File: src/rtl/mem_arbiter.sv
// Two-requester memory arbiter: instruction (I) and data (D) ports share one physical port.
// Define MEM_ARB_FAIR_EN to add a starvation counter that forces an I grant after STARVE_LIMIT D grants.
module mem_arbiter #(
  parameter int STARVE_LIMIT = 4
) (
  input  logic        clk,
  input  logic        reset_n,
  input  logic        i_mem_read,
  input  logic [15:0] i_mem_address,
  output logic [15:0] i_mem_rdata,
  output logic        i_mem_resp,
  input  logic        d_mem_read,
  input  logic        d_mem_write,
  input  logic [15:0] d_mem_address,
  input  logic [15:0] d_mem_wdata,
  input  logic [1:0]  d_mem_byte_enable,
  output logic [15:0] d_mem_rdata,
  output logic        d_mem_resp,
  output logic        pmem_read,
  output logic        pmem_write,
  output logic [15:0] pmem_address,
  output logic [15:0] pmem_wdata,
  output logic [1:0]  pmem_byte_enable,
  input  logic [15:0] pmem_rdata,
  input  logic        pmem_resp
);

  typedef enum logic [1:0] {IDLE, I_BUSY, D_BUSY} state_t;

  state_t      state_q, state_d;
  logic [15:0] txnAddr_q, txnAddr_d;
  logic [15:0] txnWdata_q, txnWdata_d;
  logic [1:0]  txnBe_q, txnBe_d;
  logic        txnWrite_q, txnWrite_d;
  logic        dReq, starved, grantI, grantD;

  if (STARVE_LIMIT < 1 || STARVE_LIMIT > 7) begin : gBadStarveLimit
    $error("STARVE_LIMIT must fit the 3-bit starve counter (1..7)");
  end

  assign dReq = d_mem_read | d_mem_write;

`ifdef MEM_ARB_FAIR_EN
  logic [2:0] starveCnt_q, starveCnt_d;

  assign starved = i_mem_read && (starveCnt_q == 3'(STARVE_LIMIT));

  // Counts D grants made while I was waiting; any I grant or idle I port clears it.
  always_comb begin
    starveCnt_d = starveCnt_q;
    if (state_q == IDLE) begin
      if (!i_mem_read || grantI) starveCnt_d = 3'd0;
      else if (grantD && starveCnt_q != 3'd7) starveCnt_d = starveCnt_q + 3'd1;
    end
  end

  always_ff @(posedge clk or negedge reset_n) begin
    if (!reset_n) starveCnt_q <= 3'd0;
    else          starveCnt_q <= starveCnt_d;
  end
`else
  assign starved = 1'b0;
`endif

  always_comb begin
    grantI = 1'b0;
    grantD = 1'b0;
    if (state_q == IDLE) begin
      if (starved)         grantI = 1'b1;
      else if (dReq)       grantD = 1'b1;
      else if (i_mem_read) grantI = 1'b1;
    end
  end

  always_comb begin
    state_d = state_q;
    unique case (state_q)
      IDLE:           if (grantD) state_d = D_BUSY;
                      else if (grantI) state_d = I_BUSY;
      I_BUSY, D_BUSY: if (pmem_resp) state_d = IDLE;
      default:        state_d = IDLE;
    endcase
  end

  // Transaction register is loaded only on the grant edge so later request changes cannot leak out.
  always_comb begin
    txnAddr_d  = txnAddr_q;
    txnWdata_d = txnWdata_q;
    txnBe_d    = txnBe_q;
    txnWrite_d = txnWrite_q;
    if (grantD) begin
      txnAddr_d  = d_mem_address;
      txnWdata_d = d_mem_wdata;
      txnBe_d    = d_mem_byte_enable;
      txnWrite_d = d_mem_write;
    end else if (grantI) begin
      txnAddr_d  = i_mem_address;
      txnWdata_d = 16'h0000;
      txnBe_d    = 2'b11;
      txnWrite_d = 1'b0;
    end
  end

  always_ff @(posedge clk or negedge reset_n) begin
    if (!reset_n) begin
      state_q    <= IDLE;
      txnAddr_q  <= 16'h0000;
      txnWdata_q <= 16'h0000;
      txnBe_q    <= 2'b00;
      txnWrite_q <= 1'b0;
    end else begin
      state_q    <= state_d;
      txnAddr_q  <= txnAddr_d;
      txnWdata_q <= txnWdata_d;
      txnBe_q    <= txnBe_d;
      txnWrite_q <= txnWrite_d;
    end
  end

  always_comb begin
    pmem_read        = (state_q != IDLE) && !txnWrite_q;
    pmem_write       = (state_q != IDLE) && txnWrite_q;
    pmem_address     = txnAddr_q;
    pmem_wdata       = txnWdata_q;
    pmem_byte_enable = txnBe_q;
    i_mem_resp       = (state_q == I_BUSY) && pmem_resp;
    d_mem_resp       = (state_q == D_BUSY) && pmem_resp;
  end

  assign i_mem_rdata = pmem_rdata;
  assign d_mem_rdata = pmem_rdata;

endmodule

File: config.mk
export PLATFORM = ihp-sg13g2
export DESIGN_NAME = mem_arbiter
export DESIGN_NICKNAME = d
export VERILOG_FILES = /design/src/rtl/mem_arbiter.sv
export SDC_FILE = /design/constraint.sdc
export NUM_CORES = 1
export LEC_CHECK = 0
export BUFFER_PORTS_ARGS = -buffer_cell sg13g2_buf_2
export CAP_MARGIN = 20
export CORE_MARGIN = 17
export CORE_UTILIZATION = 45
export CTS_BUF_LIST = sg13g2_buf_4 sg13g2_buf_8
export DETAILED_ROUTE_END_ITERATION = 8
export PLACE_DENSITY = 0.88
export SLEW_MARGIN = 0
export SYNTH_ARGS = -nofsm -noshare
export SYNTH_HDL_FRONTEND = slang
export SYNTH_SLANG_ARGS = --single-unit
File: constraint.sdc
create_clock -name clk -period 1.4 [get_ports clk]
set_clock_uncertainty 0.15 [all_clocks]
set_input_delay 0.28 -clock clk [delete_from_list [all_inputs] [get_ports clk]]
set_output_delay 0.28 -clock clk [all_outputs]
set_load 0.01 [all_outputs]
# [Word level (Yosys, flattened, before mapping)]
# Cells that the tools add are included.
[op_classes] n_eq_ne=4 n_mux=17 bitwise=1 reduce_logical=10
[op_table] cell="2-to-1 mux 16 bit" n=4
[op_table] cell="2-to-1 mux 2 bit" n=5
[op_table] cell="2-to-1 mux 1 bit" n=7
[op_table] cell="logical AND 1 bit" n=4
[op_table] cell="case mux 2 bit (2 select lines)" n=1
[op_table] cell="nonzero test 2 bit" n=2
[op_table] cell="inequality test 3 bit (second input constant)" n=1
[op_table] cell="equality test 2 x 1 -> 1 bit (second input constant)" n=1
[op_table] cell="equality test 2 bit (second input constant)" n=1
[op_table] cell="logical NOT 2 bit" n=1
[op_table] cell="inequality test 2 bit (second input constant)" n=1
[op_table] cell="AND reduction 2 bit" n=1
[op_table] cell="OR reduction 2 bit" n=1
[op_table] cell="logical NOT 1 bit" n=1
[op_table] cell="OR 1 bit" n=1
[totals] regBits=37 input_bits=72 elab_cells=37

# [Depth between registers and ports, before layout]
# Gate-level depths: netlist of run 1.
[logic_depth] depth_word=6 ltp_mapped=6 ltp_nobuf=3

# [Worst setup path after synthesis of run 1]
# No wires, ideal clock.
[synth_timing] path_type="input to register" startpoint="in d_mem_write" endpoint="reg txnAddr_q[10], in the netlist pmem_address[10]" setup_time_ns=0.128 arrival_ns=0.820 required_ns=1.122 path_slack_ns=0.302 stages=5 path_buffers=2 cell_sequence="nor2_1 buf_4 buf_4 mux2_1 a22oi_1"
[synth_between] elab_chain_cells=4 word_cells_on_any_way=7 classes_between="mux (5); bitwise (1); reduce/logical (1)"
[synth_rtl] item="start: declaration" line_no="13" text="input logic d_mem_write,"
[synth_rtl] item="OR 1 bit (*)" line_no="41" text="assign dReq = d_mem_read | d_mem_write;"
[synth_rtl] item="2-to-1 mux 1 bit" line_no="70" text="else if (dReq) grantD = 1'b1;"
[synth_rtl] item="2-to-1 mux 1 bit" line_no="68" text="if (state_q == IDLE) begin"
[synth_rtl] item="2-to-1 mux 16 bit / nonzero test 2 bit (equally long branches)"
[synth_rtl] item="end signal: assignment" line_no="113" text="txnAddr_q <= txnAddr_d;"
[synth_rtl] item="end: declaration" line_no="31" text="logic [15:0] txnAddr_q, txnAddr_d;"
# Mark *: on every way between the ends. The rest lies on a longest branch, timed or not.
# A chain may end at the register's enable or synchronous reset.

# [Worst setup path after layout of run 1]
[layout_timing] startpoint="reg state_q[0]" endpoint="out pmem_write"
[layout_between] elab_chain_cells=2
[layout_rtl] item="start: declaration" line_no="30" text="state_t state_q, state_d;"
[layout_rtl] item="start signal: assignment" line_no="112" text="state_q <= state_d;"
[layout_rtl] item="nonzero test 2 bit" line_no="122" text="pmem_write = (state_q != IDLE) && txnWrite_q;"
[layout_rtl] item="logical AND 1 bit" line_no="122"
[layout_rtl] item="end: declaration" line_no="20" text="output logic pmem_write,"
# Every way passes these cells.

==> impl_results.rst, run 1 <==
.. list-table::
   :header-rows: 1

   * - Metric
     - Value
   * - Depth of the worst register-to-register path
     - 4
   * - Setup TNS Final
     - 0 ns
   * - Count of cells along the worst hold path
     - 3
   * - #FFs+latches synth
     - 37
   * - FMAX
     - 768 MHz
   * - Minimum clock period after layout
     - 1.30 ns
   * - Router iterations before antenna repair
     - 4
   * - Status
     - completed
   * - Reg-to-reg slack, setup
     - 0.20 ns
   * - Root buffer cell
     - sg13g2_buf_4
   * - Hold WC Path Type
     - in2reg
   * - Sequential Power Share
     - 61.4%
   * - Critical path fanouts, max
     - 8
   * - Maximum number of pins on one net before global-route repair
     - 9
   * - Final net count
     - 390
   * - Gr ovfl total
     - 0
   * - Total clock sinks
     - 37
   * - Slew Limit Headroom
     - 89.5%
   * - Post-CTS setup repair buffer count
     - 0
   * - Max-Cap Viols
     - 0
   * - CP Class
     - reg2out
   * - Hpwl dp
     - 6500 um
   * - Comb power frac
     - 22.8%
   * - Yosys warns
     - 1
   * - Power after layout
     - 3.05 mW
   * - Drt first-iter violations
     - 86
   * - Most common library cell in the layout ignoring fill and taps
     - sg13g2_buf_2
   * - Post-route antenna net violation count
     - 0
   * - Destination of the worst hold path
     - pmem_wdata[3]
   * - Switching Power
     - 690 uW
   * - Startpoint type of the worst setup path
     - register
   * - Count of inserted tapcells
     - 0
   * - Ordered list of cells on the worst path
     - nor2_2, buf_1, nor2_1, buf_2
   * - Worst-margin pin slew
     - 0.263 ns
   * - Number of buffers created by CTS
     - 9
   * - Count of input and output buffers
     - 93
   * - Initial antenna violation count
     - 0
   * - Leakage Power
     - 234 nW
   * - Number of distinct library cells after synthesis
     - 21
   * - Most frequent cells in the layout
     - 96 x sg13g2_buf_2, 55 x sg13g2_inv_1, 37 x sg13g2_dfrbpq_1
   * - Clock edge transition at the registers on the reported setup and hold paths
     - 0.04 ns
   * - Proportion of layout cells with a drive suffix above 1
     - 33.9%
   * - Part of the Yosys area used for sequential elements
     - 50.3%
   * - Category of the worst setup path capture point
     - output port
   * - Post-Syn Area per Cell
     - 15.2 um^2
   * - Setup-violating endpoint count in the final report
     - 0
   * - Area growth from synthesis to layout
     - 21.7%
   * - Netlist Area Pre-Place
     - 3610 um^2
   * - Post-Syn Nets
     - 309
   * - Number of global-route vias before repair
     - 1819
   * - Data arrival, critical path
     - 0.87 ns
   * - Net switching share of the total power
     - 22.6%
   * - Number of levels the H-tree was split into
     - 3
   * - Final wirelength
     - 7780 um
   * - DRC violation count after routing
     - 0
   * - Critical path data required time
     - 0.97 ns
   * - Pins Over Slew Limit
     - 0
   * - TritonCTS clock tree
     - built
   * - Vertical die dimension
     - 124 um
   * - Reg2Reg Capture Point
     - pmem_wdata[15]
   * - Number of primary I/O pins
     - 142
   * - Standard cell with the maximum stage delay on the critical path
     - sg13g2_dfrbpq_1
   * - WL per Instance
     - 24.4 um
   * - Number of placement rows
     - 23
   * - Unrepaired setup endpoints after global routing
     - no
   * - Number of standard cells after synthesis
     - 237
   * - Global-route wire length before repair
     - 11800 um
   * - Power density relative to cell area
     - 695 nW/um^2
   * - Total vias in the final route
     - 1721
   * - Number of vias per cell after detailed routing
     - 5.39
   * - Count of instances resized after the clock tree is built
     - 0
   * - Max-fanout violation count
     - 0
   * - Number of buffers inserted by hold repair at cts
     - 0
   * - Overall die width
     - 124 um
   * - Startpoint of the worst-slack reg-to-reg timing path
     - state_q[0]
   * - CORE AREA
     - 7720 um^2
   * - Total internal power
     - 2.36 mW
   * - Maximum single-stage delay on the critical path
     - 0.24 ns
   * - Clock tree buffer depth
     - 2
   * - Fin. Hold Viols
     - 0
   * - Startpoint of the tightest hold check path
     - d_mem_wdata[3]
   * - Weighted congestion at the end of routability-driven global placement
     - 0.564
   * - Clock latency on the worst-skew pair
     - 0.22 ns
   * - Clock share of power
     - 15.8%
   * - Final period utilization
     - 93.1%
   * - Initial Utilization
     - 46.7%
   * - Highest ir drop seen on vdd
     - 4.38 mV
   * - Diode count
     - 0
   * - Die Footprint
     - 15300 um^2
   * - All-layer global routing usage
     - 7.05%
-- Yosys cell counts --
master / instances / area share [%]
sg13g2_nand2_1: 2 / 0.40
sg13g2_nor4_1: 2 / 0.60
sg13g2_buf_2: 1 / 0.25
sg13g2_mux2_1: 16 / 8.0
sg13g2_nor3_1: 1 / 0.25
sg13g2_o21ai_1: 19 / 4.8
sg13g2_buf_1: 37 / 7.4
sg13g2_buf_4: 6 / 2.4
sg13g2_a21oi_1: 3 / 0.75
sg13g2_dfrbpq_1: 37 / 50
sg13g2_and3_1: 1 / 0.35
sg13g2_nor2_1: 5 / 1.0
sg13g2_nor2_2: 1 / 0.30
sg13g2_nor2b_1: 17 / 4.3
sg13g2_inv_1: 52 / 7.8
sg13g2_a22oi_1: 16 / 4.8
sg13g2_buf_8: 2 / 1.3
sg13g2_nand3_1: 16 / 4.0
sg13g2_nand2b_1: 1 / 0.25
sg13g2_or2_1: 1 / 0.25
sg13g2_nand3b_1: 1 / 0.35
-- flip-flops by register name, indices dropped and copies added (netlist names) --
register,cells
pmem_address,16
pmem_byte_enable,2
state_q,2
pmem_wdata,16
txnWrite_q,1
-- routing by layer --
metal	track usage (%)	wire, um	up-vias
Metal5	0	0	-
Metal4	0.123	107	0
Metal3	11.0	3390	30
Metal2	18.0	4280	779
Metal1	-	-	912
-- power groups by stage --
| stage | Combinational, mW | Sequential [mW] | Clock (mW) |
|---|---|---|---|
| 2_1_floorplan | 0.329 | 1.94 | 0 |
| 3_3_place_gp | 0.688 | 1.88 | 0 |
| 3_5_place_dp | 0.704 | 1.89 | 0 |
| 4_1_cts | 0.707 | 1.87 | 0.494 |
| 5_1_grt | 0.771 | 1.89 | 0.531 |
| 6_report | 0.697 | 1.87 | 0.481 |
-- worst max-delay path by stage --
| stage | start | to | slack, ns | depth (start not counted) |
|---|---|---|---|---|
| after global routing | state_q[0] | pmem_write | 0.002 | 4 |
| after floorplan | d_mem_write | pmem_address[10] | 0.30 | 5 |
| after CTS | state_q[0] | pmem_read | 0.08 | 4 |
| final | state_q[0] | pmem_write | 0.1 | 4 |
| after detailed placement | d_mem_write | pmem_address[7] | 0.11 | 5 |
| after global placement | d_mem_write | pmem_address[10] | 0.16 | 5 |
-- worst max-delay path: cells and delay by family, from the launching register on --
| kind | cells | cell delay (ns) |
|---|---|---|
| and+or+nand+nor | 2 | 0.21 |
| buffers and inverters | 2 | 0.20 |
| DFF | 1 | 0.24 |
-- area by class of cell --
class                      instances  area (um^2)
timing repair buffer             116         1050
fill                             430         3330
sequential                        37         1810
multi-input combinational        102         1100
inverter                          52          283
clock inverter                     3         16.3
clock buffer                       9          131
-- stage by stage --
step	instance area, um^2	utilization (%)	hold slack, ns	instances	setup WS [ns]
floorplan	3610	-	0.140	237	0.302
global placement	4240	55.0	0.129	307	0.159
detailed placement	4240	55.0	0.137	307	0.110
CTS	4390	56.9	0.0657	319	0.0804
global route	4390	56.9	0.0635	319	0.00248
finish	4390	56.9	0.0726	319	0.0972
-- cells by family after synthesis --
logic type             after synthesis  share of synthesized area (%)
AOI/OAI and AO/OA                   38                           10.3
buffers and inverters               98                           19.3
DFF                                 37                           50.3
muxes                               16                           8.05
and+or+nand+nor                     48                           12.1
Note: power is estimated with default switching activity, not from simulation.
==> run 2, diff against run 1 <==
--- a/config.mk
+++ b/config.mk
@@ -13,2 +13,3 @@
 export DETAILED_ROUTE_END_ITERATION = 8
+export HOLD_SLACK_MARGIN = 0.15
 export PLACE_DENSITY = 0.88
==> constraint.sdc (replaced) <==
create_clock -name clk -period 1.4 [get_ports clk]
set_clock_uncertainty 0.15 [all_clocks]
set_input_delay 0.42 -clock clk [delete_from_list [all_inputs] [get_ports clk]]
set_output_delay 0.42 -clock clk [all_outputs]
set_load 0.01 [all_outputs]
==> impl_results.rst, run 2 (synthesis results as in run 1) <==
.. list-table::
   :header-rows: 1

   * - Metric
     - Value
   * - Area growth from synthesis to layout
     - 24.5%
   * - Max-fanout violation count
     - 0 (unchanged)
   * - Overall die width
     - 124 um (unchanged)
   * - Count of input and output buffers
     - 93 (unchanged)
   * - Count of cells along the worst hold path
     - 2 (-1)
   * - Pins Over Slew Limit
     - 0 (unchanged)
   * - Weighted congestion at the end of routability-driven global placement
     - 0.552 (-2.1%)
   * - Hold slack
     - 0.149 ns (+0.0763 ns)
   * - CORE AREA
     - 7720 um^2 (unchanged)
   * - Clock tree buffer depth
     - 2 (unchanged)
   * - Ordered list of cells on the worst path
     - nor2_2, nor2_1, buf_2
   * - Initial antenna violation count
     - 0 (unchanged)
   * - Total vias in the final route
     - 1703 (-1.0%)
   * - Category of the worst setup path capture point
     - output port
   * - Most common library cell in the layout ignoring fill and taps
     - sg13g2_buf_2
   * - Startpoint of the tightest hold check path
     - pmem_address[3]
   * - Minimum clock period after layout
     - 1.35 ns (+0.0432 ns)
   * - Final period utilization
     - 96.1% (+3.1 points)
   * - Number of placement rows
     - 23 (unchanged)
   * - Total routed wire length on the Metal2 layer
     - 4560 um (+6.6%)
   * - Clock share of power
     - 15.5% (-0.3 points)
   * - Final net count
     - 397 (+1.8%)
   * - Most frequent cells in the layout
     - 95 x sg13g2_buf_2, 55 x sg13g2_inv_1, 37 x sg13g2_dfrbpq_1
   * - Vertical die dimension
     - 124 um (unchanged)
   * - Critical path data required time
     - 0.83 ns (-0.14 ns)
   * - Power density relative to cell area
     - 688 nW/um^2 (-1.0%)
   * - CP Class
     - reg2out
   * - Max-Cap Viols
     - 0 (unchanged)
   * - Number of vias per cell after detailed routing
     - 5.22 (-3.2%)
   * - Drt first-iter violations
     - 111 (+29%)
   * - Proportion of layout cells with a drive suffix above 1
     - 33.4% (-0.42 points)
   * - Startpoint of the worst-slack reg-to-reg timing path
     - state_q[0]
   * - Util after Layout
     - 58.2% (+1.3 points)
   * - Global-route wire length before repair
     - 12100 um (+1.9%)
   * - Leakage Power
     - 228 nW (-2.5%)
   * - Maximum single-stage delay on the critical path
     - 0.26 ns (+0.02 ns)
   * - Total internal power
     - 2.39 mW (+1.2%)
   * - Highest ir drop seen on vdd
     - 3.24 mV (-26%)
   * - Metal4 layer wire length in the routed design
     - 93 um (-13%)
   * - Switching Power
     - 698 uW (+1.3%)
   * - Worst-margin pin slew
     - 0.231 ns (-0.0321 ns)
   * - Status
     - completed
   * - Data arrival, critical path
     - 0.78 ns (-0.09 ns)
   * - Hpwl dp
     - 6600 um (+1.6%)
   * - Count of instances resized after the clock tree is built
     - 0 (unchanged)
   * - Die Footprint
     - 15300 um^2 (unchanged)
   * - Root buffer cell
     - sg13g2_buf_4
   * - Number of global-route vias before repair
     - 1810 (-0.49%)
   * - Router iterations before antenna repair
     - 4 (unchanged)
   * - WL per Instance
     - 24.8 um (+1.7%)
   * - TritonCTS clock tree
     - built
   * - Sequential Power Share
     - 60.7% (-0.7 points)
   * - DRC violation count after routing
     - 0 (unchanged)
   * - All-layer global routing usage
     - 7.26% (+0.21 points)
   * - FMAX
     - 743 MHz (-3.2%)
   * - Post-route antenna net violation count
     - 0 (unchanged)
   * - Gr ovfl total
     - 0 (unchanged)
   * - Fin. Hold Viols
     - 0 (unchanged)
   * - Power after layout
     - 3.09 mW (+1.2%)
   * - Setup TNS Final
     - 0 ns (unchanged)
   * - Start point of the critical path
     - state_q[0]
   * - Maximum number of pins on one net before global-route repair
     - 9 (unchanged)
   * - Number of buffers created by CTS
     - 9 (unchanged)
   * - Slew Limit Headroom
     - 90.8% (+1.3 points)
   * - Number of primary I/O pins
     - 142 (unchanged)
   * - Clock latency on the worst-skew pair
     - 0.22 ns (about the same)
   * - Hold WC Path Type
     - reg2reg
   * - Standard cell with the maximum stage delay on the critical path
     - sg13g2_dfrbpq_1
   * - Final wirelength
     - 8080 um (+3.9%)
   * - Startpoint type of the worst setup path
     - register
   * - Total clock sinks
     - 37 (unchanged)
   * - Fill cell instance count of the final layout
     - 436 (+1.4%)
   * - Clock edge transition at the registers on the reported setup and hold paths
     - 0.04 ns (about the same)
   * - Initial Utilization
     - 46.7% (unchanged)
   * - Diode count
     - 0 (unchanged)
   * - Comb power frac
     - 23.8% (+1.0 points)
   * - Net switching share of the total power
     - 22.6% (about the same)
   * - Critical path fanouts, max
     - 8 (unchanged)
   * - Metal3 WL
     - 3430 um (+1.1%)
   * - Depth of the worst register-to-register path
     - 6 (+2)
   * - Count of inserted tapcells
     - 0 (unchanged)
   * - Number of levels the H-tree was split into
     - 3 (unchanged)
   * - Setup-violating endpoint count in the final report
     - 0 (unchanged)
## run 2: cell types whose count changed in the layout (fill, tap and decap cells not counted)
cell	before	now
sg13g2_dlygate4sd3_1	0	2
sg13g2_buf_2	96	95
sg13g2_buf_8	2	4
sg13g2_buf_1	18	22
## run 2: layer usage
metal | part of all wire, % | GRT usage (%)
Metal5 | 0 | 0
Metal4 | 1.2 | 0.246
Metal3 | 42 | 10.9
Metal2 | 56 | 19.0
## run 2: repair_timing
action                                  CTS  global route
hold endpoints to repair                  2             0
hold buffers                              2             0
setup buffers                             0             4
endpoints found under the setup margin    0             2
## run 2: final timing paths
kind | to | slack [ns]
worst min-delay path | pmem_address[3] | 0.15
worst min register to register | pmem_address[3] | 0.15
max in group asynchronous | pmem_address[8] | 0.52
worst max register to register | pmem_wdata[7] | 0.15
worst max-delay path | pmem_read | 0.05
min in group asynchronous | pmem_wdata[2] | 0.28
## run 2: area by class of cell
| type | count | area (um^2) | share of cell area (%) |
|---|---|---|---|
| sequential | 37 | 1810 | 40.4 |
| clock inverter | 3 | 16.3 | 0.364 |
| clock buffer | 9 | 131 | 2.91 |
| timing repair buffer | 123 | 1150 | 25.6 |
| inverter | 52 | 283 | 6.30 |
| multi-input combinational | 102 | 1100 | 24.5 |
## run 2: power by group through the flow
stage               clock network [mW]  logic, mW  registers [mW]
global route                     0.538      0.805            1.90
detailed placement                   0      0.715            1.89
floorplan                            0      0.329            1.94
CTS                              0.492      0.737            1.87
global placement                     0      0.693            1.88
finish                           0.480      0.734            1.87
## run 2: worst max-delay path: cells and delay by family (launching register included)
kind	cells	cell delay (ns)
AND/OR/NAND/NOR	2	0.19
flip-flops	1	0.26
buffers and inverters	1	0.11
## run 2: through the flow
stage               instances  setup slack, ns  cell area [um^2]
global route              326          -0.0152              4490
CTS                       322           0.0109              4460
floorplan                 237            0.162              3610
finish                    326           0.0540              4490
detailed placement        308           0.0359              4280
global placement          308           0.0773              4280
==> run 3, diff against run 2 <==
Settings changed: CTS_BUF_LIST sg13g2_buf_4 sg13g2_buf_8 to sg13g2_buf_16, HOLD_SLACK_MARGIN 0.15 to 0.12, SETUP_SLACK_MARGIN set to 0.15.
==> impl_results.rst, run 3 (synthesis results as in run 1) <==
.. list-table::
   :header-rows: 1

   * - Metric
     - Value
   * - Proportion of layout cells with a drive suffix above 1
     - 36.4% (+3.0 points)
   * - Clock tree buffer depth
     - 2 (unchanged)
   * - Total internal power
     - 3.09 mW (+29%)
   * - Clock latency on the worst-skew pair
     - 0.16 ns (-0.06 ns)
   * - Post-placement worst setup slack
     - 0.0359 ns (unchanged)
   * - Vertical die dimension
     - 124 um (unchanged)
   * - Router iterations before antenna repair
     - 4 (unchanged)
   * - Maximum single-stage delay on the critical path
     - 0.11 ns (-0.15 ns)
   * - Total routed wire length on the Metal2 layer
     - 4630 um (+1.6%)
   * - DRC violation count after routing
     - 0 (unchanged)
   * - Minimum clock period after layout
     - 1.24 ns (-0.104 ns)
   * - Max Used Layer
     - Metal4
   * - Max-fanout violation count
     - 0 (unchanged)
   * - All-layer global routing usage
     - 7.21% (-0.046 points)
   * - Initial Utilization
     - 46.7% (unchanged)
   * - Clock share of power
     - 33.0% (+18 points)
   * - Root buffer cell
     - sg13g2_buf_16
   * - TritonCTS clock tree
     - built
   * - Number of buffers inserted by hold repair at cts
     - 0 (-2)
   * - Critical path fanouts, max
     - 3 (-5)
   * - Setup TNS Final
     - 0 ns (unchanged)
   * - Status
     - completed
   * - Post-route antenna net violation count
     - 0 (unchanged)
   * - Diode count
     - 0 (unchanged)
   * - Overall die width
     - 124 um (unchanged)
   * - Clock edge transition at the registers on the reported setup and hold paths
     - 0.02 ns (-0.02 ns)
   * - Weighted congestion at the end of routability-driven global placement
     - 0.552 (unchanged)
   * - Post-route setup slack
     - 0.158 ns (+0.104 ns)
   * - Number of buffer and inverter stages on the critical path
     - 2 (+1)
   * - Hold slack
     - 0.143 ns (-0.00556 ns)
   * - Most frequent cells in the layout
     - 97 x sg13g2_buf_2, 55 x sg13g2_inv_1, 35 x sg13g2_dfrbpq_1
   * - Data arrival, critical path
     - 0.67 ns (-0.11 ns)
   * - Count of inserted tapcells
     - 0 (unchanged)
   * - Startpoint type of the worst setup path
     - primary input
   * - Total vias in the final route
     - 1697 (-0.35%)
   * - Maximum number of pins on one net before global-route repair
     - 9 (unchanged)
   * - Hpwl dp
     - 6600 um (unchanged)
   * - CP top delay family
     - buffers and inverters
   * - Count of input and output buffers
     - 93 (unchanged)
   * - Max-Cap Viols
     - 0 (unchanged)
   * - Final period utilization
     - 88.7% (-7.4 points)
   * - Initial antenna violation count
     - 0 (unchanged)
   * - Reg-to-reg slack, setup
     - 0.22 ns (+0.07 ns)
   * - Most common library cell in the layout ignoring fill and taps
     - sg13g2_buf_2
   * - Number of placement rows
     - 23 (unchanged)
   * - Metal3 WL
     - 3430 um (about the same)
   * - Power density relative to cell area
     - 812 nW/um^2 (+18%)
   * - Final wirelength
     - 8140 um (+0.63%)
   * - Number of buffers created by CTS
     - 9 (unchanged)
   * - Number of vias per cell after detailed routing
     - 5.24 (+0.26%)
   * - Metal4 layer wire length in the routed design
     - 73 um (-22%)
   * - Number of primary I/O pins
     - 142 (unchanged)
   * - Gr ovfl total
     - 0 (unchanged)
   * - Comb power frac
     - 18.7% (-5.1 points)
   * - FMAX
     - 805 MHz (+8.4%)
   * - Worst-margin pin slew
     - 0.242 ns (+0.0112 ns)
   * - CORE AREA
     - 7720 um^2 (unchanged)
   * - Number of levels the H-tree was split into
     - 3 (unchanged)
   * - Sequential Power Share
     - 48.3% (-12 points)
   * - Ordered list of cells on the worst path
     - buf_16, and3_1, buf_2
   * - CP Class
     - in2out
   * - Category of the worst setup path capture point
     - output port
   * - Standard cell with the maximum stage delay on the critical path
     - sg13g2_and3_1
   * - Die Footprint
     - 15300 um^2 (unchanged)
   * - Drt first-iter violations
     - 107 (-3.6%)
   * - Critical path data required time
     - 0.83 ns (about the same)
   * - WL per Instance
     - 25.1 um (+1.3%)
   * - Leakage Power
     - 219 nW (-3.7%)
   * - Highest ir drop seen on vdd
     - 10.9 mV (+240%)
   * - Setup-violating endpoint count in the final report
     - 0 (unchanged)
   * - Fin. Hold Viols
     - 0 (unchanged)
   * - Slew Limit Headroom
     - 90.3% (-0.45 points)
   * - Final net count
     - 395 (-0.50%)
   * - Number of global-route vias before repair
     - 1776 (-1.9%)
   * - Pins Over Slew Limit
     - 0 (unchanged)
   * - Total clock sinks
     - 37 (unchanged)
   * - Global-route wire length before repair
     - 12000 um (-0.71%)
   * - Area growth from synthesis to layout
     - 32.9%
   * - Switching Power
     - 809 uW (+16%)
   * - Hold WC Path Type
     - reg2reg
   * - Unrepaired setup endpoints after global routing
     - yes
   * - Net switching share of the total power
     - 20.8% (-1.9 points)
[run 3: final cells by class]
class	count	area (um^2)
Fill cell	413	2920
Sequential cell	37	1820
Timing Repair Buffer	121	1160
Multi-Input combinational cell	102	1110
Clock buffer	9	408
Inverter	52	283
Clock inverter	3	16.3
[run 3: path summary, 6_finish.rpt]
kind / start / end / cells past startpoint
setup / recovery: pmem_resp / i_mem_resp / 3
hold / removal: pmem_address[3] / pmem_address[3] / 2
setup reg to reg: state_q[0] / pmem_address[0] / 5
hold reg to reg: pmem_address[3] / pmem_address[3] / 2
max in group asynchronous: reset_n / pmem_wdata[7] / 2
min in group asynchronous: reset_n / pmem_wdata[2] / 1
[run 3: worst register-to-register path, delay by kind of cell (launching register included)]
family,cells,stage delay [ns]
AO/OA/AOI/OAI,1,0.08
AND/OR/NAND/NOR,1,0.13
buffers and inverters,3,0.47
flip-flops,1,0.22
[run 3: repair_timing]
action	4_1_cts	5_1_grt
pin swaps	2	1
resized for setup	4	6
setup endpoints to repair	4	25
setup buffers	3	1
endpoints found under the hold margin	0	0
[run 3: through the flow]
step	cell area [um^2]	power, mW	std cells	util [%]
detailed placement	4280	2.60	308	55.5
finish	4800	3.90	324	62.1
CTS	4750	3.92	323	61.6
global route	4800	4.05	324	62.1
global placement	4280	2.57	308	55.5
floorplan	3610	2.26	237	-
[run 3: power groups by stage]
stage,sequential [mW],clock [mW],combinational [mW]
floorplan,1.94,0,0.329
global placement,1.88,0,0.693
detailed placement,1.89,0,0.715
CTS,1.88,1.30,0.731
global route,1.91,1.34,0.798
finish,1.88,1.28,0.729
[run 3: per-layer routing]
layer,global-route usage [%],vias up
Metal2,19.2,753
Metal1,-,920
Metal5,0,-
Metal4,0.123,0
Metal3,10.7,24
